This run uses the ASAP7 PDK with modified .lib files. The gates' delay, capacitance and power values were changed, so the results differ from those of the original ASAP7. The other PDK files (.lef, .gds, wire RC) are unchanged.

### src/rtl/prt_scaler_lbf_ctl.sv
// Frame sequencer for the scaler line buffer: run/frame-start control, source gating,
// per-frame supervision with automatic teardown, flush and re-lock on failure.
module prt_scaler_lbf_ctl #(
  parameter int unsigned P_FLUSH_CYC = 16,
  parameter int unsigned P_TMO_CYC   = 65536,
  parameter int unsigned P_LINE_W    = 12
) (
  input  logic                RST_IN,
  input  logic                CLK_IN,
  input  logic                CFG_EN_IN,
  input  logic [P_LINE_W-1:0] CFG_LINES_IN,
  input  logic                SRC_VS_IN,
  input  logic                SRC_DE_IN,
  input  logic                LBF_RDY_IN,
  input  logic                TG_RUN_IN,
  output logic                CTL_RUN_OUT,
  output logic                CTL_FS_OUT,
  output logic                SRC_RDY_OUT,
  output logic                STA_LOCK_OUT,
  output logic [1:0]          STA_ERR_OUT,
  output logic [7:0]          STA_ERR_CNT_OUT,
  input  logic                STA_CLR_IN
);

  localparam int unsigned FL_W  = 8;
  localparam int unsigned TMO_W = $clog2(P_TMO_CYC + 1);
  localparam int unsigned CNT_W = 8;

  typedef enum logic [2:0] {
    S_IDLE, S_FLUSH, S_WAIT_VS, S_FILL, S_RUN, S_ERR
  } state_t;

  state_t              state_q, state_d;
  logic                vs_q, vs_q2, de_q, de_q2;
  logic [FL_W-1:0]     flush_q, flush_d;
  logic [TMO_W-1:0]    tmo_q, tmo_d;
  logic [P_LINE_W-1:0] line_q, line_d, line_inc;
  logic                run_q, run_d, fs_q, fs_d, rdy_q, rdy_d, lock_q, lock_d;
  logic [1:0]          err_q, err_d, pend_q, pend_d, cause;
  logic [CNT_W-1:0]    cnt_q, cnt_d;
  logic                vs_rise, de_fall, err_evt;

  assign vs_rise  = vs_q & ~vs_q2;
  assign de_fall  = ~de_q & de_q2;
  assign line_inc = (de_fall && (line_q != '1)) ? line_q + P_LINE_W'(1) : line_q;

  // State, counters, edge-detect and registered outputs
  always_ff @(posedge CLK_IN or posedge RST_IN) begin
    if (RST_IN) begin
      state_q <= S_IDLE;
      vs_q    <= 1'b0;
      vs_q2   <= 1'b0;
      de_q    <= 1'b0;
      de_q2   <= 1'b0;
      flush_q <= '0;
      tmo_q   <= '0;
      line_q  <= '0;
      run_q   <= 1'b0;
      fs_q    <= 1'b0;
      rdy_q   <= 1'b0;
      lock_q  <= 1'b0;
      err_q   <= '0;
      pend_q  <= '0;
      cnt_q   <= '0;
    end else begin
      state_q <= state_d;
      vs_q    <= SRC_VS_IN;
      vs_q2   <= vs_q;
      de_q    <= SRC_DE_IN;
      de_q2   <= de_q;
      flush_q <= flush_d;
      tmo_q   <= tmo_d;
      line_q  <= line_d;
      run_q   <= run_d;
      fs_q    <= fs_d;
      rdy_q   <= rdy_d;
      lock_q  <= lock_d;
      err_q   <= err_d;
      pend_q  <= pend_d;
      cnt_q   <= cnt_d;
    end
  end

  // Next state, next outputs and sticky status
  always_comb begin
    state_d = state_q;
    flush_d = flush_q;
    tmo_d   = tmo_q;
    line_d  = line_q;
    fs_d    = 1'b0;
    lock_d  = lock_q;
    err_evt = 1'b0;
    cause   = 2'b00;
    err_d   = err_q;
    cnt_d   = cnt_q;
    pend_d  = 2'b00;

    unique case (state_q)
      S_IDLE: begin
        state_d = S_FLUSH;
        flush_d = '0;
      end
      S_FLUSH: begin
        if (flush_q == FL_W'(P_FLUSH_CYC - 1)) state_d = S_WAIT_VS;
        else                                   flush_d = flush_q + FL_W'(1);
      end
      S_WAIT_VS: begin
        if (vs_rise) begin
          fs_d    = 1'b1;
          line_d  = '0;
          tmo_d   = '0;
          state_d = S_FILL;
        end
      end
      S_FILL: begin
        line_d = line_inc;
        if (TG_RUN_IN) begin
          tmo_d   = '0;
          state_d = S_RUN;
        end else if (tmo_q == TMO_W'(P_TMO_CYC - 1)) begin
          err_evt = 1'b1;
          cause   = 2'b01;
          state_d = S_ERR;
        end else begin
          tmo_d = tmo_q + TMO_W'(1);
        end
      end
      S_RUN: begin
        line_d = line_inc;
        // The coincident DE fall is already folded into line_inc before the compare
        if (vs_rise) begin
          if (line_inc == CFG_LINES_IN) begin
            fs_d   = 1'b1;
            line_d = '0;
            lock_d = 1'b1;
          end else begin
            err_evt = 1'b1;
            cause   = 2'b10;
            state_d = S_ERR;
          end
        end
      end
      S_ERR: begin
        state_d = S_FLUSH;
        flush_d = '0;
      end
      default: state_d = S_IDLE;
    endcase

    if (!CFG_EN_IN) begin
      state_d = S_IDLE;
      fs_d    = 1'b0;
      err_evt = 1'b0;
      cause   = 2'b00;
    end

    if (state_d != S_RUN) lock_d = 1'b0;
    run_d = (state_d == S_WAIT_VS) || (state_d == S_FILL) || (state_d == S_RUN);
    rdy_d = ((state_d == S_FILL) || (state_d == S_RUN)) && LBF_RDY_IN;

    // A clear wipes old status; an error colliding with it is recorded one cycle later
    if (STA_CLR_IN) begin
      err_d = '0;
      cnt_d = '0;
    end
    if (pend_q != 2'b00) begin
      err_d = err_d | pend_q;
      if (cnt_d != '1) cnt_d = cnt_d + CNT_W'(1);
    end
    if (err_evt) begin
      if (STA_CLR_IN) begin
        pend_d = cause;
      end else begin
        err_d = err_d | cause;
        if (cnt_d != '1) cnt_d = cnt_d + CNT_W'(1);
      end
    end
  end

  assign CTL_RUN_OUT     = run_q;
  assign CTL_FS_OUT      = fs_q;
  assign SRC_RDY_OUT     = rdy_q;
  assign STA_LOCK_OUT    = lock_q;
  assign STA_ERR_OUT     = err_q;
  assign STA_ERR_CNT_OUT = cnt_q;

endmodule
### config.mk
export PLATFORM = asap7
export DESIGN_NAME = prt_scaler_lbf_ctl
export DESIGN_NICKNAME = d
export VERILOG_FILES = /design/src/rtl/prt_scaler_lbf_ctl.sv
export SDC_FILE = /design/constraint.sdc
export NUM_CORES = 1
export LEC_CHECK = 0
export BUFFER_PORTS_ARGS = -buffer_cell BUFx2_ASAP7_75t_R
export CAP_MARGIN = 20
export CELL_PAD_IN_SITES_DETAIL_PLACEMENT = 1
export CELL_PAD_IN_SITES_GLOBAL_PLACEMENT = 2
export CORE_MARGIN = 1.5
export CORE_UTILIZATION = 44
export CORNER = TC
export DETAILED_ROUTE_END_ITERATION = 10
export PLACE_DENSITY_LB_ADDON = 0.1
export SYNTH_ARGS = -nofsm -noshare
export SYNTH_HDL_FRONTEND = slang
export SYNTH_SLANG_ARGS = --single-unit
export TC_NLDM_LIB_FILES = /design/modified/asap7sc7p5t_AO_RVT_TT_nldm_211120.lib /design/modified/asap7sc7p5t_INVBUF_RVT_TT_nldm_220122.lib /design/modified/asap7sc7p5t_OA_RVT_TT_nldm_211120.lib /design/modified/asap7sc7p5t_SIMPLE_RVT_TT_nldm_211120.lib /design/modified/asap7sc7p5t_SEQ_RVT_TT_nldm_220123.lib
### constraint.sdc
# times in ps, capacitances in fF
create_clock -name CLK_IN -period 1360 [get_ports CLK_IN]
set_input_delay 136 -clock CLK_IN [delete_from_list [all_inputs] [get_ports CLK_IN]]
set_output_delay 136 -clock CLK_IN [all_outputs]
set_load 1 [all_outputs]
### asap7_excerpts/config.mk
# From asap7/config.mk (excerpt)
# A value set with ?= is a default, which the design's own settings replace.
export DONT_USE_CELLS          = *x1p*_ASAP7* *xp*_ASAP7*
export DONT_USE_CELLS          += SDF* ICG*
export IO_PLACER_H             ?= M4
export IO_PLACER_V             ?= M5
export MIN_ROUTING_LAYER       ?= M2
export MIN_CLK_ROUTING_LAYER   ?= M4
export MAX_ROUTING_LAYER       ?= M7
### asap7_excerpts/tech.lef
# From asap7/lef/asap7_tech_1x_201209.lef (excerpt)
LAYER M1
  TYPE ROUTING ;
  DIRECTION VERTICAL ;
  PITCH 0.036 ;
  WIDTH 0.018 ;
END M1
LAYER M2
  TYPE ROUTING ;
  DIRECTION HORIZONTAL ;
  WIDTH 0.018 ;
  PITCH 0.045 0.036 ;
END M2
LAYER M3
  TYPE ROUTING ;
  DIRECTION VERTICAL ;
  PITCH 0.036 ;
  WIDTH 0.018 ;
END M3
LAYER M4
  TYPE ROUTING ;
  DIRECTION HORIZONTAL ;
  PITCH 0.048 ;
  WIDTH 0.024 ;
END M4
LAYER M5
  TYPE ROUTING ;
  DIRECTION VERTICAL ;
  PITCH 0.048 ;
  WIDTH 0.024 ;
END M5
LAYER M6
  TYPE ROUTING ;
  DIRECTION HORIZONTAL ;
  PITCH 0.064 ;
  WIDTH 0.032 ;
END M6
LAYER M7
  TYPE ROUTING ;
  DIRECTION VERTICAL ;
  PITCH 0.064 ;
  WIDTH 0.032 ;
  TYPE ROUTING ;
  DIRECTION VERTICAL ;
END M7
# From asap7/lef/asap7sc7p5t_28_R_1x_220121a.lef (excerpt)
SITE asap7sc7p5t
  CLASS CORE ;
  SIZE 0.054 BY 0.270 ;
END asap7sc7p5t
### asap7_excerpts/setRC.tcl
# From asap7/setRC.tcl (excerpt)
# kohm/um and fF/um, for estimates until the routed wires are extracted.
set_layer_rc -layer M2 -resistance 4.62311E-02 -capacitance 1.84542E-01
set_layer_rc -layer M3 -resistance 3.63251E-02 -capacitance 1.53955E-01
set_layer_rc -layer M4 -resistance 2.03083E-02 -capacitance 1.89434E-01
set_layer_rc -layer M5 -resistance 1.93005E-02 -capacitance 1.71593E-01
set_layer_rc -layer M6 -resistance 1.18619E-02 -capacitance 1.76146E-01
set_layer_rc -layer M7 -resistance 1.25311E-02 -capacitance 1.47030E-01
set_wire_rc -signal -resistance 3.23151E-02 -capacitance 1.73323E-01
set_wire_rc -clock -resistance 5.13971E-02 -capacitance 1.44549E-01
### asap7_excerpts/modified/cells.lib
/* modified .lib: these are not the original PDK's values */
/* Excerpt of the modified library that the flow read. It holds, for a selection of cell families,
   the type with the most total area after synthesis of run 1. It also covers part of the worst
   setup path after synthesis of run 1. Some of that path's arcs have their delay table, with only
   the index points near the path's slews and loads. Further tables are examples, with their first
   few index points only. Units and nominal conditions, the same in each file, are given once. Other
   cells, attributes and tables are omitted. */
/* /design/modified/asap7sc7p5t_AO_RVT_TT_nldm_211120.lib (modified) */
library (asap7sc7p5t_AO_RVT_TT_nldm_211120) {
  delay_model : table_lookup;
  capacitive_load_unit (1,ff);
  leakage_power_unit : "1pW";
  time_unit : "1ps";
  voltage_unit : "1V";
  input_threshold_pct_fall : 50;
  input_threshold_pct_rise : 50;
  nom_voltage : 0.7;
  output_threshold_pct_fall : 50;
  output_threshold_pct_rise : 50;
  slew_lower_threshold_pct_fall : 10;
  slew_lower_threshold_pct_rise : 10;
  slew_upper_threshold_pct_fall : 90;
  slew_upper_threshold_pct_rise : 90;
  lu_table_template (delay_template_7x7_x1) {
    variable_1 : input_net_transition;
    variable_2 : total_output_net_capacitance;
  }
  cell (AO21x1_ASAP7_75t_R) {
    area : 0.08748;
    leakage_power () {
      value : 121.333;
    }
    pin (Y) {
      direction : output;
      function : "(A1 * A2) + (B)";
      max_capacitance : 46.08;
      timing () {
        related_pin : "A1";
        timing_sense : positive_unate;
        timing_type : combinational;
        cell_rise (delay_template_7x7_x1) {
          index_1 ("5, 10");
          index_2 ("0.72, 1.44, 2.88");
          values ( \
            "11.7799, 14.092, 18.2934", \
            "12.5627, 14.8737, 19.0711" \
          );
        }
      }
    }
    pin (A1) {
      direction : input;
      capacitance : 0.695031;
    }
    pin (A2) {
      direction : input;
      capacitance : 0.712525;
    }
    pin (B) {
      direction : input;
      capacitance : 0.713421;
    }
  }
}
/* /design/modified/asap7sc7p5t_INVBUF_RVT_TT_nldm_220122.lib (modified) */
library (asap7sc7p5t_INVBUF_RVT_TT_nldm_211120) {
  lu_table_template (delay_template_7x7_x1) {
    variable_1 : input_net_transition;
    variable_2 : total_output_net_capacitance;
  }
  power_lut_template (power_template_7x7_x1) {
    variable_1 : input_transition_time;
    variable_2 : total_output_net_capacitance;
  }
  cell (BUFx2_ASAP7_75t_R) {
    area : 0.0729;
    leakage_power () {
      value : 252.388;
    }
    pin (Y) {
      direction : output;
      function : "A";
      max_capacitance : 92.16;
      timing () {
        related_pin : "A";
        timing_sense : positive_unate;
        timing_type : combinational;
        cell_rise (delay_template_7x7_x1) {
          index_1 ("5, 10");
          index_2 ("1.44, 2.88");
          values ( \
            "12.6829, 15.1661", \
            "14.0143, 16.4452" \
          );
        }
      }
    }
    pin (A) {
      direction : input;
      capacitance : 0.635792;
    }
  }
  cell (INVx1_ASAP7_75t_R) {
    area : 0.04374;
    leakage_power () {
      value : 90.0395;
    }
    pin (Y) {
      direction : output;
      function : "!A";
      max_capacitance : 46.08;
      timing () {
        related_pin : "A";
        timing_sense : negative_unate;
        timing_type : combinational;
        cell_rise (delay_template_7x7_x1) {
          index_1 ("5, 10, 20");
          index_2 ("0.72, 1.44");
          values ( \
            "6.76901, 9.64443", \
            "8.52537, 11.3836", \
            "11.3613, 14.9632" \
          );
        }
      }
      internal_power () {
        related_pin : "A";
        rise_power (power_template_7x7_x1) {
          index_1 ("5, 10, 20");
          index_2 ("0.72, 1.44");
          values ( \
            "0.198169, 0.203354", \
            "0.189466, 0.194358", \
            "0.186415, 0.189507" \
          );
        }
      }
    }
    pin (A) {
      direction : input;
      capacitance : 0.650924;
    }
  }
}
/* /design/modified/asap7sc7p5t_OA_RVT_TT_nldm_211120.lib (modified) */
library (asap7sc7p5t_OA_RVT_TT_nldm_211120) {
  lu_table_template (delay_template_7x7_x1) {
    variable_1 : input_net_transition;
    variable_2 : total_output_net_capacitance;
  }
  cell (OA21x2_ASAP7_75t_R) {
    area : 0.10206;
    leakage_power () {
      value : 252.507;
    }
    pin (Y) {
      direction : output;
      function : "(A1 * B) + (A2 * B)";
      max_capacitance : 92.16;
    }
    pin (A1) {
      direction : input;
      capacitance : 0.660074;
    }
    pin (A2) {
      direction : input;
      capacitance : 0.69602;
    }
    pin (B) {
      direction : input;
      capacitance : 0.681458;
    }
  }
  cell (OA31x2_ASAP7_75t_R) {
    area : 0.2187;
    pin (Y) {
      direction : output;
      function : "(A1 * B1) + (A2 * B1) + (A3 * B1)";
      max_capacitance : 92.16;
      timing () {
        related_pin : "A3";
        timing_sense : positive_unate;
        timing_type : combinational;
        cell_fall (delay_template_7x7_x1) {
          index_1 ("10, 20, 40");
          index_2 ("2.88, 5.76, 11.52, 23.04");
          values ( \
            "19.9314, 24.0038, 31.1081, 44.4634", \
            "21.9115, 25.9864, 33.0954, 46.4523", \
            "25.5837, 29.6955, 36.8401, 50.2" \
          );
        }
      }
    }
    pin (A1) {
      direction : input;
      capacitance : 1.04929;
    }
    pin (A2) {
      direction : input;
      capacitance : 1.05472;
    }
    pin (A3) {
      direction : input;
      capacitance : 1.26573;
    }
    pin (B1) {
      direction : input;
      capacitance : 0.597142;
    }
  }
}
/* /design/modified/asap7sc7p5t_SIMPLE_RVT_TT_nldm_211120.lib (modified) */
library (asap7sc7p5t_SIMPLE_RVT_TT_nldm_211120) {
  lu_table_template (delay_template_7x7_x1) {
    variable_1 : input_net_transition;
    variable_2 : total_output_net_capacitance;
  }
  power_lut_template (power_template_7x7_x1) {
    variable_1 : input_transition_time;
    variable_2 : total_output_net_capacitance;
  }
  cell (AND3x1_ASAP7_75t_R) {
    area : 0.08748;
    leakage_power () {
      value : 119.904;
    }
    pin (Y) {
      direction : output;
      function : "(A * B * C)";
      max_capacitance : 46.08;
    }
    pin (A) {
      direction : input;
      capacitance : 0.572062;
    }
    pin (B) {
      direction : input;
      capacitance : 0.536425;
    }
    pin (C) {
      direction : input;
      capacitance : 0.535721;
    }
  }
  cell (AND5x1_ASAP7_75t_R) {
    area : 0.11664;
    pin (Y) {
      direction : output;
      function : "(A * B * C * D * E)";
      max_capacitance : 368.64;
      timing () {
        related_pin : "E";
        timing_sense : positive_unate;
        timing_type : combinational;
        cell_fall (delay_template_7x7_x1) {
          index_1 ("5, 10, 20, 40");
          index_2 ("5.76, 11.52, 23.04");
          values ( \
            "33.2949, 49.1745, 80.6718", \
            "34.7522, 50.6463, 82.1279", \
            "37.9039, 53.7991, 85.2852", \
            "43.7596, 59.661, 91.1333" \
          );
        }
      }
    }
    pin (A) {
      direction : input;
      capacitance : 0.49999;
    }
    pin (B) {
      direction : input;
      capacitance : 0.453632;
    }
    pin (C) {
      direction : input;
      capacitance : 0.452732;
    }
    pin (D) {
      direction : input;
      capacitance : 0.454128;
    }
    pin (E) {
      direction : input;
      capacitance : 0.489873;
    }
  }
  cell (AND5x2_ASAP7_75t_R) {
    area : 0.2916;
    pin (Y) {
      direction : output;
      function : "(A * B * C * D * E)";
      max_capacitance : 368.64;
      timing () {
        related_pin : "D";
        timing_sense : positive_unate;
        timing_type : combinational;
        cell_fall (delay_template_7x7_x1) {
          index_1 ("5, 10");
          index_2 ("5.76, 11.52");
          values ( \
            "29.3317, 37.7325", \
            "30.7221, 39.1248" \
          );
        }
      }
    }
    pin (A) {
      direction : input;
      capacitance : 0.967493;
    }
    pin (B) {
      direction : input;
      capacitance : 0.920502;
    }
    pin (C) {
      direction : input;
      capacitance : 0.948483;
    }
    pin (D) {
      direction : input;
      capacitance : 0.919189;
    }
    pin (E) {
      direction : input;
      capacitance : 0.906886;
    }
  }
  cell (NAND2x1_ASAP7_75t_R) {
    area : 0.08748;
    leakage_power () {
      value : 157.837;
    }
    pin (Y) {
      direction : output;
      function : "(!A) + (!B)";
      max_capacitance : 46.08;
      timing () {
        related_pin : "A";
        timing_sense : negative_unate;
        timing_type : combinational;
        cell_rise (delay_template_7x7_x1) {
          index_1 ("5, 10");
          index_2 ("0.72, 1.44");
          values ( \
            "8.19791, 10.5396", \
            "9.55307, 11.9717" \
          );
        }
      }
    }
    pin (A) {
      direction : input;
      capacitance : 1.01989;
    }
    pin (B) {
      direction : input;
      capacitance : 1.02004;
    }
  }
  cell (NOR2x1_ASAP7_75t_R) {
    area : 0.08748;
    leakage_power () {
      value : 97.6547;
    }
    pin (Y) {
      direction : output;
      function : "(!A * !B)";
      max_capacitance : 46.08;
      timing () {
        related_pin : "A";
        timing_sense : negative_unate;
        timing_type : combinational;
        cell_rise (delay_template_7x7_x1) {
          index_1 ("5, 10");
          index_2 ("0.72, 1.44, 2.88");
          values ( \
            "10.6356, 13.8507, 20.1845", \
            "12.3586, 15.5991, 21.9659" \
          );
        }
      }
    }
    pin (A) {
      direction : input;
      capacitance : 0.981333;
    }
    pin (B) {
      direction : input;
      capacitance : 0.996836;
    }
  }
  cell (OR3x1_ASAP7_75t_R) {
    area : 0.08748;
    leakage_power () {
      value : 109.653;
    }
    pin (Y) {
      direction : output;
      function : "(A) + (B) + (C)";
      max_capacitance : 46.08;
    }
    pin (A) {
      direction : input;
      capacitance : 0.780792;
    }
    pin (B) {
      direction : input;
      capacitance : 0.730042;
    }
    pin (C) {
      direction : input;
      capacitance : 0.730419;
    }
  }
  cell (OR4x1_ASAP7_75t_R) {
    area : 0.10206;
    pin (Y) {
      direction : output;
      function : "(A) + (B) + (C) + (D)";
      max_capacitance : 46.08;
      timing () {
        related_pin : "D";
        timing_sense : positive_unate;
        timing_type : combinational;
        cell_fall (delay_template_7x7_x1) {
          index_1 ("20, 40");
          index_2 ("0.72, 1.44, 2.88");
          values ( \
            "41.131, 45.3732, 52.2343", \
            "44.6796, 48.9095, 55.7359" \
          );
        }
      }
    }
    pin (A) {
      direction : input;
      capacitance : 0.786951;
    }
    pin (B) {
      direction : input;
      capacitance : 0.728449;
    }
    pin (C) {
      direction : input;
      capacitance : 0.723066;
    }
    pin (D) {
      direction : input;
      capacitance : 0.748746;
    }
  }
  cell (OR4x2_ASAP7_75t_R) {
    area : 0.11664;
    pin (Y) {
      direction : output;
      function : "(A) + (B) + (C) + (D)";
      max_capacitance : 92.16;
      timing () {
        related_pin : "C";
        timing_sense : positive_unate;
        timing_type : combinational;
        cell_fall (delay_template_7x7_x1) {
          index_1 ("40, 80");
          index_2 ("2.88, 5.76");
          values ( \
            "58.655, 66.3546", \
            "66.0384, 73.902" \
          );
        }
      }
    }
    pin (A) {
      direction : input;
      capacitance : 0.784413;
    }
    pin (B) {
      direction : input;
      capacitance : 0.728082;
    }
    pin (C) {
      direction : input;
      capacitance : 0.723788;
    }
    pin (D) {
      direction : input;
      capacitance : 0.746774;
    }
  }
  cell (OR5x2_ASAP7_75t_R) {
    area : 0.13122;
    pin (Y) {
      direction : output;
      function : "(A) + (B) + (C) + (D) + (E)";
      max_capacitance : 92.16;
      timing () {
        related_pin : "E";
        timing_sense : positive_unate;
        timing_type : combinational;
        cell_fall (delay_template_7x7_x1) {
          index_1 ("20, 40");
          index_2 ("1.44, 2.88, 5.76");
          values ( \
            "61.0903, 66.5036, 74.9379", \
            "64.396, 69.8137, 78.2631" \
          );
        }
      }
    }
    pin (A) {
      direction : input;
      capacitance : 0.682579;
    }
    pin (B) {
      direction : input;
      capacitance : 0.619711;
    }
    pin (C) {
      direction : input;
      capacitance : 0.617277;
    }
    pin (D) {
      direction : input;
      capacitance : 0.619281;
    }
    pin (E) {
      direction : input;
      capacitance : 0.668175;
    }
  }
  cell (TIEHIx1_ASAP7_75t_R) {
    area : 0.04374;
    leakage_power () {
      value : 1.06974;
    }
    pin (H) {
      direction : output;
      function : "1";
    }
  }
  cell (XNOR2x2_ASAP7_75t_R) {
    area : 0.16038;
    leakage_power () {
      value : 442.324;
    }
    pin (Y) {
      direction : output;
      function : "(A * B) + (!A * !B)";
      max_capacitance : 92.16;
      timing () {
        related_pin : "A";
        timing_sense : positive_unate;
        timing_type : combinational;
        when : "B";
        cell_rise (delay_template_7x7_x1) {
          index_1 ("5, 10");
          index_2 ("1.44, 2.88");
          values ( \
            "16.7581, 19.5862", \
            "17.6417, 20.4695" \
          );
        }
      }
      internal_power () {
        related_pin : "B";
        when : "!A";
        rise_power (power_template_7x7_x1) {
          index_1 ("5, 10, 20");
          index_2 ("1.44, 2.88, 5.76");
          values ( \
            "0.455413, 0.462702, 0.469865", \
            "0.451731, 0.458718, 0.465618", \
            "0.446309, 0.453296, 0.460589" \
          );
        }
      }
    }
    pin (A) {
      direction : input;
      capacitance : 1.18664;
    }
    pin (B) {
      direction : input;
      capacitance : 1.14722;
    }
  }
}
/* /design/modified/asap7sc7p5t_SEQ_RVT_TT_nldm_220123.lib (modified) */
library (asap7sc7p5t_SEQ_RVT_TT_nldm_220123) {
  lu_table_template (delay_template_7x7) {
    variable_1 : input_net_transition;
    variable_2 : total_output_net_capacitance;
  }
  power_lut_template (passive_power_template_7x1) {
    variable_1 : input_transition_time;
  }
  cell (DFFASRHQNx1_ASAP7_75t_R) {
    area : 0.37908;
    leakage_power () {
      value : 562.682;
    }
    pin (QN) {
      direction : output;
      function : "IQN";
      max_capacitance : 46.08;
      timing () {
        related_pin : "CLK";
        timing_sense : non_unate;
        timing_type : rising_edge;
        cell_fall (delay_template_7x7) {
          index_1 ("5, 10");
          index_2 ("2.88, 5.76");
          values ( \
            "75.282, 90.3227", \
            "77.2188, 92.2594" \
          );
        }
      }
    }
    pin (CLK) {
      direction : input;
      capacitance : 0.652688;
      internal_power () {
        when : "(!D * !RESETN * !SETN * !QN)";
        rise_power (passive_power_template_7x1) {
          index_1 ("5, 10, 20");
          values ( \
            "0.272354, 0.26939, 0.264413" \
          );
        }
      }
    }
    pin (D) {
      direction : input;
      capacitance : 0.791967;
    }
    pin (RESETN) {
      direction : input;
      capacitance : 1.0431;
    }
    pin (SETN) {
      direction : input;
      capacitance : 1.52202;
    }
    ff (IQN,IQNN) {
      clear : "!SETN";
      clocked_on : "CLK";
      next_state : "!D";
      preset : "!RESETN";
    }
  }
}
(results with the modified .lib)
-- The excerpt's cells in the synthesized netlist of run 1
- cells by type (library cell ; number ; total area (um^2)):
    DFFASRHQNx1 ; 60 ; 22.745
    XNOR2x2 ; 16 ; 2.566
    INVx1 ; 57 ; 2.493
    NAND2x1 ; 27 ; 2.362
    OR3x1 ; 27 ; 2.362
    AND3x1 ; 25 ; 2.187
    NOR2x1 ; 24 ; 2.100
    OA21x2 ; 17 ; 1.735
    AO21x1 ; 19 ; 1.662
    OR4x1 ; 13 ; 1.327
    AND5x1 ; 7 ; 0.816
    BUFx2 ; 11 ; 0.802
    OA31x2 ; 3 ; 0.656
    AND5x2 ; 1 ; 0.292
    OR5x2 ; 1 ; 0.131
    OR4x2 ; 1 ; 0.117
    TIEHIx1 ; 1 ; 0.044
    types not in the excerpt (20) ; 100 ; 11.926
    all cells ; 410 ; 56.323

-- Slew, load and delay along the worst setup path after synthesis of run 1
OpenSTA, ideal clock, no wires.
- path kind: reg2reg
- clock arrival at the launching flip-flop: 0.0 ps
- arcs (library cell ; pins ; edges ; input slew (ps) ; fanout ; load (fF) ; arc delay (ps)):
    DFFASRHQNx1 ; CLK->QN ; rise->fall ; 0.0 ; 6 ; 5.06 ; 84.8
    OR4x2 ; C->Y ; fall->fall ; 58.3 ; 6 ; 5.10 ; 68.0
    OR5x2 ; E->Y ; fall->fall ; 31.9 ; 7 ; 5.34 ; 75.7
    OR5x1 ; E->Y ; fall->fall ; 35.9 ; 1 ; 0.48 ; 51.4
    AND5x1 ; E->Y ; fall->fall ; 14.9 ; 1 ; 0.48 ; 21.7
    AND5x1 ; E->Y ; fall->fall ; 6.5 ; 1 ; 0.88 ; 20.3
    AND5x2 ; D->Y ; fall->fall ; 8.7 ; 6 ; 4.96 ; 29.2
    OA31x2 ; A3->Y ; fall->fall ; 19.0 ; 10 ; 8.56 ; 29.2
    OR4x1 ; D->Y ; fall->fall ; 25.4 ; 2 ; 1.69 ; 47.5
    AND2x2 ; B->Y ; fall->fall ; 21.7 ; 2 ; 2.27 ; 22.4
    OAI22x1 ; B1->Y ; fall->rise ; 10.8 ; 1 ; 0.79 ; 9.8
- arrival: 460.0 ps
- required time: 1328.0 ps
- slack: 867.9 ps

(results with the modified .lib)
==> results.yml, run 1 <==
worst_setup_path:
  end_kind: "flip-flop"
  slowest_delay_ps: 113
  crit_slowest_cell: "DFFASRHQNx1"
  crit_arrival_ps: 579
  crit_type: "flip-flop to flip-flop"
  required_ps: 1386
  start_kind: "flip-flop"
  path_cells: "OR4x2 > OR5x2 > OR5x1 > AND5x1 > AND5x1 > AND5x2 > OA21x2 > OR3x1 > NOR2x1 > AO21x1"
  crit_fanout: 15
  cpMostUsedCell: "AND5x1"
grt:
  grt_pass1_vias: 3812
  grt_util_all_layers_pct: 6.495
  grt_max_degree: 45
  grt_pass1_wl_um: 1796
  grt_overflow: 0
timing:
  clock_skew_ps: 4.064
  slew_headroom_pct: 50.09
  setup_viol: 0
  rsz0062_at_grt: "no"
  fin_crit_sh_pct: 40.64
  timing.fmax_ghz: 1.809
  min_period_ps: 552.7
  drv_slew: 0
  hold_viol_final: 0
  worst_pin_slew_ps: 159.7
  tns_ps: 0
power_and_ir_drop:
  finalPower_mw: 0.09536
  p_leak_nw: 71.70
  peakVddDrop_v: 0.0008951
  p_per_area_nw_per_um2: 1491
drt:
  drtPass1Iterations: 3
  wl_m4_um: 55
  wl_um: 1083
  top_layer_used: "M5"
  viasPerCell: 6.789
  routedWlPerCell_um: 1.845
  drt_iter0_drc: 88
  routed-via-count: 3985
  drc_errors: 0
  m2_length_um: 470
  ant_nets: 0
  m3_length_um: 530
min_path:
  hp-class: "flip-flop to flip-flop"
floorplan:
  die_area_um2: 204.9
  coreArea_um2: 124.9
  rows: 41
  die_x_um: 14.31
  fp.dieH_um: 14.31
  io_pins: 34
  start_util_pct: 45.08
logic_synthesis:
  synth_top_area_cell: "DFFASRHQNx1"
  seq_area_frac_synth_pct: 40.38
  synth_ff_type: "DFFASRHQNx1"
  synth_commonest_cells: "DFFASRHQNx1, INVx1, NAND2x1, OR3x1, AND3x1"
  synth-seq-cells: 60
  synth_warnings: 1
  synth.most_common_cell: "DFFASRHQNx1"
  syn_inst: 410
  synth_area_per_cell_um2: 0.1374
  synth_cell_types: 37
  ys_async_sr_fraction_pct: 100.0
  synth_top_area_share_pct: 40.38
  synth_area_um2: 56.32
  ys_top_cells_by_area: "DFFASRHQNx1, XNOR2x2, INVx1, NAND2x1, OR3x1"
clock_tree:
  clk_pin_slew_ps: 18
  clkLatencyLatePin_ps: 47
  cts_tree: "built"
  cts_hold_buf: 0
  cts_resized: 0
  clock_sinks: 60
  cts_max_path_buffers: 2
  cts_setup_buffers: 0
  cts_buffers: 9
  cts-root-buf: "BUFx4"
  htreeDepth: 3
final_layout:
  nNetsFinal: 521
  antennaDiodeCount: 0
  drive_gt1_share_pct: 27.72
  syn_to_final_growth_pct: 13.59
  regArea_um2: 22.74
  fillCellCount: 890
  multi_input_area_um2: 29.95
run:
  max_cap_violations: 0
run_status:
  status: "finished, final reports clean"
placement:
  numPortBuffers: 33
  place_congestion: 0.5025
  dp.final_hpwl_um: 831.3
==> power breakdown <==
group          total, mW  switching [mW]  internal (mW)
clock network     0.0421          0.0230         0.0192
logic             0.0166         0.00897        0.00757
registers         0.0366         0.00216         0.0344
total             0.0954          0.0341         0.0612
==> path summary, 6_finish.rpt <==
| kind | start | end | slack, ps | cells after the start |
|---|---|---|---|---|
| hold / removal | vs_q | vs_q2 | 59 | 1 |
| setup / recovery | line_q[0] | line_q[4] | 807 | 10 |
| setup reg to reg | line_q[0] | line_q[4] | 807 | 10 |
| min in group asynchronous | RST_IN | tmo_q[9] | 98 | 2 |
| hold reg to reg | vs_q | vs_q2 | 59 | 1 |
| max in group asynchronous | RST_IN | flush_q[4] | 1150 | 3 |
==> metal layers <==
layer	vias up	global-route usage [%]
M7	-	0
M6	0	0
M1	1538	-
M3	127	12.92
M2	2291	15.26
M4	29	1.712
M5	0	1.790
==> critical path, delay by kind of cell, from the launching register on <==
kind	cells	cell delay [ps]
AO/OA/AOI/OAI	2	54
flip-flops	1	113
AND/OR/NAND/NOR	8	359
==> cell usage in the layout, fill, tap and decap left out, drive strengths merged, types with 5 or more instances in the layout <==
| master | n |
|---|---|
| TIEHI | 60 |
| AOI21 | 7 |
| OR5 | 5 |
| OR3 | 27 |
| OA211 | 10 |
| NAND2 | 27 |
| AND3 | 25 |
| BUF | 43 |
| INV | 63 |
| AO21 | 19 |
| XOR2 | 9 |
| OAI21 | 11 |
| AND5 | 8 |
| NOR2 | 25 |
| OR4 | 14 |
| OR2 | 16 |
| OA21 | 17 |
| DFFASRHQN | 60 |
| AND2 | 16 |
| XNOR2 | 16 |
| OAI22 | 5 |
==> through the flow <==
| step | hold WS [ps] | cell area [um2] | util [%] | std cells | worst slack, ps |
|---|---|---|---|---|---|
| finish | 58.56 | 63.98 | 51.21 | 587 | 807.3 |
| global route | 61.36 | 63.98 | 51.21 | 587 | 795.1 |
| CTS | 58.89 | 63.98 | 51.21 | 587 | 808.7 |
| detailed placement | 59.55 | 62.71 | 50.19 | 572 | 815.6 |
| global placement | 59.28 | 62.71 | 50.19 | 572 | 821.0 |
| floorplan | 57.08 | 58.90 | - | 469 | 867.9 |
==> layout make-up <==
class                           count  area share (%)
Clock buffer                        9           1.436
Clock inverter                      6          0.5469
Inverter                           57           3.920
Multi-Input combinational cell    279           46.81
Sequential cell                    60           35.55
Tap cell                           82           3.737
Tie cell                           60           4.102
Timing Repair Buffer               34           3.897
==> state kept, by name, indices dropped and copies added, names as in the netlist <==
name	cells
de_q	1
line_q	12
pend_q	2
CTL_FS_OUT	1
STA_ERR_OUT	2
de_q2	1
vs_q2	1
state_q	3
STA_LOCK_OUT	1
tmo_q	17
CTL_RUN_OUT	1
vs_q	1
flush_q	8
SRC_RDY_OUT	1
STA_ERR_CNT_OUT	8
==> kinds of logic (layout without fill, tap and decap cells) <==
family | after synthesis | after routing | synth area share, %
xor gates and xnor gates | 25 | 25 | 7.119
DFF | 60 | 60 | 40.38
buffers and inverters | 70 | 106 | 6.368
and+or+nand+nor | 169 | 169 | 28.11
AOI/OAI and AO/OA | 85 | 85 | 17.94
other | 1 | 60 | 0.07766
Note: power is estimated with default switching activity, not from simulation.
==> run 2, diff against run 1 <==
--- a/config.mk
+++ b/config.mk
@@ -5,12 +5,13 @@
 export SDC_FILE = /design/constraint.sdc
 export NUM_CORES = 1
 export LEC_CHECK = 0
+export ABC_AREA = 1
 export BUFFER_PORTS_ARGS = -buffer_cell BUFx2_ASAP7_75t_R
 export CAP_MARGIN = 20
 export CELL_PAD_IN_SITES_DETAIL_PLACEMENT = 1
 export CELL_PAD_IN_SITES_GLOBAL_PLACEMENT = 2
 export CORE_MARGIN = 1.5
-export CORE_UTILIZATION = 44
+export CORE_UTILIZATION = 41
 export CORNER = TC
 export DETAILED_ROUTE_END_ITERATION = 10
 export PLACE_DENSITY_LB_ADDON = 0.1
==> constraint.sdc (replaced) <==
# times in ps, capacitances in fF
create_clock -name CLK_IN -period 520 [get_ports CLK_IN]
set_input_delay 52 -clock CLK_IN [delete_from_list [all_inputs] [get_ports CLK_IN]]
set_output_delay 52 -clock CLK_IN [all_outputs]
set_load 1 [all_outputs]
(results with the modified .lib)
==> results.yml, run 2 <==
clock_tree:
  cts_setup_buffers: 0
  cts_buffers: 9
  clk_pin_slew_ps: 21
  cts_max_path_buffers: 2
  cts_tree: "built"
  clock_sinks: 60
  htreeDepth: 3
  cts-root-buf: "BUFx4"
  clkLatencyLatePin_ps: 49
drt:
  wl_um: 1290
  ant_nets: 0
  top_layer_used: "M5"
  m2_length_um: 551
  routed-via-count: 4419
  drtPass1Iterations: 4
  routedWlPerCell_um: 1.840
  viasPerCell: 6.304
  drc_errors: 0
  wl_m4_um: 72
  drt_iter0_drc: 72
  m3_length_um: 638
timing:
  clock_skew_ps: 4.176
  drv_slew: 0
  rsz0062_at_grt: "no"
  timing.fmax_ghz: 2.389
  fin_crit_sh_pct: 80.51
  slew_headroom_pct: 36.93
  hold_viol_final: 0
  worst_pin_slew_ps: 201.8
  setup_viol: 0
  min_period_ps: 418.6
  tns_ps: 0
run_status:
  status: "finished, final reports clean"
logic_synthesis:
  synth_ff_type: "DFFASRHQNx1"
  synth.most_common_cell: "INVx1"
  synth-seq-cells: 60
  synth_commonest_cells: "INVx1, NAND2x1, DFFASRHQNx1"
  synth-compound-area-share_pct: 19.72
  ys_async_sr_fraction_pct: 100.0
  synthXorXnorAreaFrac_pct: 7.592
  synth_area_um2: 66.25
  synth_warnings: 1
  synth_area_per_cell_um2: 0.1309
  synth_cell_types: 35
  synth_top_area_cell: "DFFASRHQNx1"
  synth-simple-area-share_pct: 30.33
  synth_comb_area_leader: "simple AND/OR/NAND/NOR gates"
  seq_area_frac_synth_pct: 34.33
  syn_inst: 506
  yosys.area_share.adder_pct: 0
  ys_top_cells_by_area: "DFFASRHQNx1, NAND2x1, OAI21x1, INVx1, XOR2x2"
  synth_top_area_share_pct: 34.33
final_layout:
  nNetsFinal: 624
  max_flop_register: "tmo_q"
  final_cell_mix: "INVx1, NAND2x1, DFFASRHQNx1, TIEHIx1, OAI21x1"
  reg.largest.list: "tmo_q x17, line_q x12"
  layout.cells.non_filler: 701
  largest_register_ffs: 17
  layout_commonest_cell: "INVx1"
  drive_gt1_share_pct: 24.47
  utilization_pct: 47.53
  syn_to_final_growth_pct: 13.07
  fillCellCount: 1101
  antennaDiodeCount: 0
power_and_ir_drop:
  p_leak_nw: 85.10
  p_sw_mw: 0.1538
  peakVddDrop_v: 0.001338
  p_sw_share_pct: 44.02
  seq_power_share_pct: 31.6
  p_comb_share_pct: 34.1
  pwr-share-clk_pct: 34.3
  p_per_area_nw_per_um2: 4666
  p_int_mw: 0.1956
placement:
  numPortBuffers: 33
  place_congestion: 0.5358
  dp.final_hpwl_um: 1006
  dp.cells: 683
worst_setup_path:
  r2r_cells: 13
  startpoint: "line_q[7]"
  start_kind: "flip-flop"
  crit_arrival_ps: 446
  crit_fanout: 12
  crit_type: "flip-flop to flip-flop"
  r2r_start: "line_q[7]"
  end_kind: "flip-flop"
  required_ps: 547
run:
  max_cap_violations: 0
grt:
  grt_max_degree: 36
  grt_overflow: 0
  grt_pass1_vias: 4391
  grt_pass1_wl_um: 2128
  grt_util_all_layers_pct: 6.652
floorplan:
  rows: 46
  io_pins: 34
  fp.dieH_um: 15.71
  die_x_um: 15.71
  die_area_um2: 246.8
  coreArea_um2: 157.6
  start_util_pct: 42.04
min_path:
  min_from: "SRC_DE_IN"
  hold-path-cell-count: 2
  hp-class: "primary input to flip-flop"
==> run 2: changes by cell type after synthesis, moves of 12 or more <==
| cell | delta |
|---|---|
| OAI21x1 | +32 |
| OR2x2 | -16 |
| AO32x1 | +14 |
| OR3x1 | -22 |
| NAND2x1 | +41 |
| AOI21x1 | +16 |
| INVx1 | +25 |
| NAND3x1 | +13 |
| INVx2 | +13 |
| NAND2x2 | +18 |
| XOR2x2 | +12 |
==> run 2: metrics by stage <==
stage / area [um2] / power (mW) / setup WS (ps) / hold WS (ps)
finish: 74.91 / 0.3495 / 101.4 / 8.216
global route: 74.91 / 0.3630 / 84.31 / 5.334
CTS: 74.91 / 0.3527 / 102.9 / 7.153
detailed placement: 73.35 / 0.2319 / 99.84 / 52.67
global placement: 73.35 / 0.2311 / 109.1 / 52.59
floorplan: 68.83 / 0.2184 / 158.8 / 40.38
==> run 2: logic make-up after synthesis <==
kind of cell,Yosys count
AND/OR/NAND/NOR,195
buffers and inverters,106
flip-flops,60
other,1
XOR/XNOR,31
AO/OA/AOI/OAI,113
==> run 2: path summary, 6_finish.rpt <==
| kind | end | slack (ps) |
|---|---|---|
| worst max-delay path | line_q[3] | 101 |
| worst max register to register | line_q[3] | 101 |
| min in group asynchronous | vs_q | 37 |
| worst min register to register | STA_LOCK_OUT | 63 |
| worst min-delay path | de_q | 8 |
| max in group asynchronous | tmo_q[4] | 364 |
==> run 2: critical path: stages, from the launching register on <==
cell and delay [ps]:
DFFASRHQNx1 90, NOR2x1 40, NAND2x2 15, NOR2x2 40, AOI21x1 29, NAND2x1 25, INVx1 14, OAI21x1 14
NAND2x1 11, NAND3x1 13, NOR2x1 22, NAND3x1 17, AOI21x1 40, OAI21x1 18
==> run 2: metal layers <==
metal	vias to the layer above	track usage, %
M1	1766	-
M2	2487	15.53
M3	140	13.29
M4	26	1.629
M5	0	1.802
M6	0	0
M7	-	0
==> run 2: layout make-up <==
cell class	instances	area [um2]	share of cell area [%]
clock buffers	9	0.9185	1.226
tie cells	60	2.624	3.503
inverters	98	4.622	6.170
clock inverters	7	0.4957	0.6617
well taps	92	2.683	3.581
multi-input cells	339	38.19	50.97
repair buffers	36	2.639	3.523
flip-flops and latches	60	22.74	30.36
==> run 2: repair_timing <==
| item | in CTS | in global routing |
|---|---|---|
| hold buffers | 2 | 0 |
| endpoints found under the setup margin | 0 | 0 |
| resized for setup | 0 | 0 |
| hold endpoints to repair | 2 | 0 |
==> run 2: power groups by stage <==
stage               Clock, mW  Combinational [mW]  Sequential [mW]
floorplan                   0               0.106            0.112
global placement            0               0.118            0.113
detailed placement          0               0.119            0.113
CTS                     0.123               0.120            0.111
global route            0.127               0.125            0.111
finish                  0.120               0.119            0.110
==> run 3, diff against run 2 <==
==> constraint.sdc (replaced) <==
# times in ps, capacitances in fF
create_clock -name CLK_IN -period 435 [get_ports CLK_IN]
set_input_delay 43.5 -clock CLK_IN [delete_from_list [all_inputs] [get_ports CLK_IN]]
set_output_delay 43.5 -clock CLK_IN [all_outputs]
set_load 1 [all_outputs]
(results with the modified .lib)
==> results.yml, run 3 (synthesis gave the netlist of run 2 again) <==
worst_setup_path:
  required_ps: 462
  ff2ff_setup_slack_ps: 40
  r2r_cells: 14
  start_kind: "flip-flop"
  r2r_start: "line_q[1]"
  end_kind: "flip-flop"
  crit_type: "flip-flop to flip-flop"
  reg2reg_to: "line_q[2]"
  crit_arrival_ps: 422
  startpoint: "line_q[1]"
  crit_fanout: 12
clock_tree:
  cts-root-buf: "BUFx4"
  clkLatencyLatePin_ps: 48
  cts_tree: "built"
  cts_buffers: 9
  cts_resized: 0
  clk_pin_slew_ps: 18
  htreeDepth: 3
  cts_setup_buffers: 0
  clock_sinks: 60
  cts_max_path_buffers: 2
timing:
  fin_crit_sh_pct: 90.70
  finalHoldWorstSlack_ps: 2.884
  hold_viol_final: 0
  worst_slack_ps: 40.44
  tns_ps: 0
  timing.fmax_ghz: 2.534
  rsz0062_at_grt: "no"
  slew_headroom_pct: 39.94
  drv_slew: 0
  worst_pin_slew_ps: 192.2
  min_period_ps: 394.6
  clock_skew_ps: 3.212
  setup_viol: 0
floorplan:
  fp.dieH_um: 15.71
  die_area_um2: 246.8
  start_util_pct: 42.04
  coreArea_um2: 157.6
  rows: 46
  io_pins: 34
  die_x_um: 15.71
final_layout:
  antennaDiodeCount: 0
  layout_commonest_cell: "INVx1"
  reg.largest.list: "tmo_q x17, line_q x12"
  max_flop_register: "tmo_q"
  nNetsFinal: 630
  largest_register_ffs: 17
  layout.cells.non_filler: 706
  syn_to_final_growth_pct: 13.71
  final_cell_mix: "INVx1, NAND2x1, DFFASRHQNx1, TIEHIx1, OAI21x1"
  drive_gt1_share_pct: 24.76
power_and_ir_drop:
  peakVddDrop_v: 0.001333
  p_per_area_nw_per_um2: 5501
  p_leak_nw: 86.39
grt:
  grt_util_all_layers_pct: 6.756
  grt_overflow: 0
  grt_max_degree: 33
  grt_pass1_wl_um: 2175
  grt_pass1_vias: 4468
drt:
  drt_iter0_drc: 104
  viasPerCell: 6.408
  wl_um: 1315
  drtPass1Iterations: 2
  routedWlPerCell_um: 1.863
  ant_nets: 0
  routed-via-count: 4524
  drc_errors: 0
placement:
  numPortBuffers: 33
  dp_slack_ps: 34.70
  dp.cells: 688
  place_congestion: 0.5245
  dp.final_hpwl_um: 1035
min_path:
  hold-path-cell-count: 2
  min_to: "vs_q"
  hp-class: "primary input to flip-flop"
  min_from: "SRC_VS_IN"
run_status:
  status: "finished, final reports clean"
run:
  max_cap_violations: 0
run 3: cell types whose count changed in the layout (fill, tap and decap cells not counted):
| cell | previous run | this run |
|---|---|---|
| BUFx3 | 1 | 5 |
| INVx1 | 81 | 83 |
| BUFx2 | 35 | 36 |
| BUFx6f | 0 | 1 |
| INVx2 | 18 | 17 |
| INVx3 | 3 | 2 |
| INVx5 | 1 | 0 |
run 3: area by class of cell:
type,instances,area [um2]
Clock inverter,6,0.3499
Clock buffer,9,0.9185
Multi-Input combinational cell,339,38.19
Inverter,98,4.622
Tap cell,92,2.683
Fill cell,1106,82.27
Tie cell,60,2.624
Timing Repair Buffer,42,3.208
Sequential cell,60,22.74
run 3: critical path, cell delays in order (launching register included):
cell and delay, ps:
DFFASRHQNx1 91, NOR2x2 33, NAND2x2 14, NOR2x2 27
BUFx3 25, NAND2x2 16, AOI21x1 16, OAI21x1 9
NAND2x1 14, INVx1 13, NAND3x1 14, NOR2x1 22
NAND3x1 17, AOI21x1 40, OAI21x1 17
run 3: worst max path at each step:
stage,end,slack [ps],depth (start not counted)
after global routing,STA_ERR_CNT_OUT[6],21,13
final,line_q[2],40,14
after CTS,line_q[2],39,14
after global placement,line_q[0],43,14
after detailed placement,line_q[2],35,14
after floorplan,STA_ERR_CNT_OUT[0],74,14
run 3: what timing repair did:
action	4_1_cts	5_1_grt
endpoints found under the setup margin	0	0
endpoints found under the hold margin	2	1
hold buffers	2	1
run 3: layer usage:
| metal | vias to the layer above | GRT usage, % | wire, um |
|---|---|---|---|
| M4 | 27 | 1.677 | 74 |
| M7 | - | 0 | 0 |
| M1 | 1777 | - | - |
| M5 | 0 | 1.554 | 24 |
| M3 | 153 | 13.71 | 654 |
| M2 | 2567 | 15.74 | 562 |
| M6 | 0 | 0 | 0 |
run 3: power by group:
| part | leakage, nW | switching (mW) | internal (mW) |
|---|---|---|---|
| clock network | 2.53 | 0.0753 | 0.0596 |
| logic | 65.8 | 0.0928 | 0.0562 |
| registers | 18.0 | 0.0122 | 0.118 |
run 3: per-stage QoR:
step	utilization (%)	power (mW)	cell area (um2)
6_report	47.80	0.4144	75.33
3_5_place_dp	46.85	0.2819	73.85
2_1_floorplan	-	0.2611	68.83
3_3_place_gp	46.85	0.2808	73.85
5_1_grt	47.80	0.4303	75.33
4_1_cts	47.75	0.4174	75.26
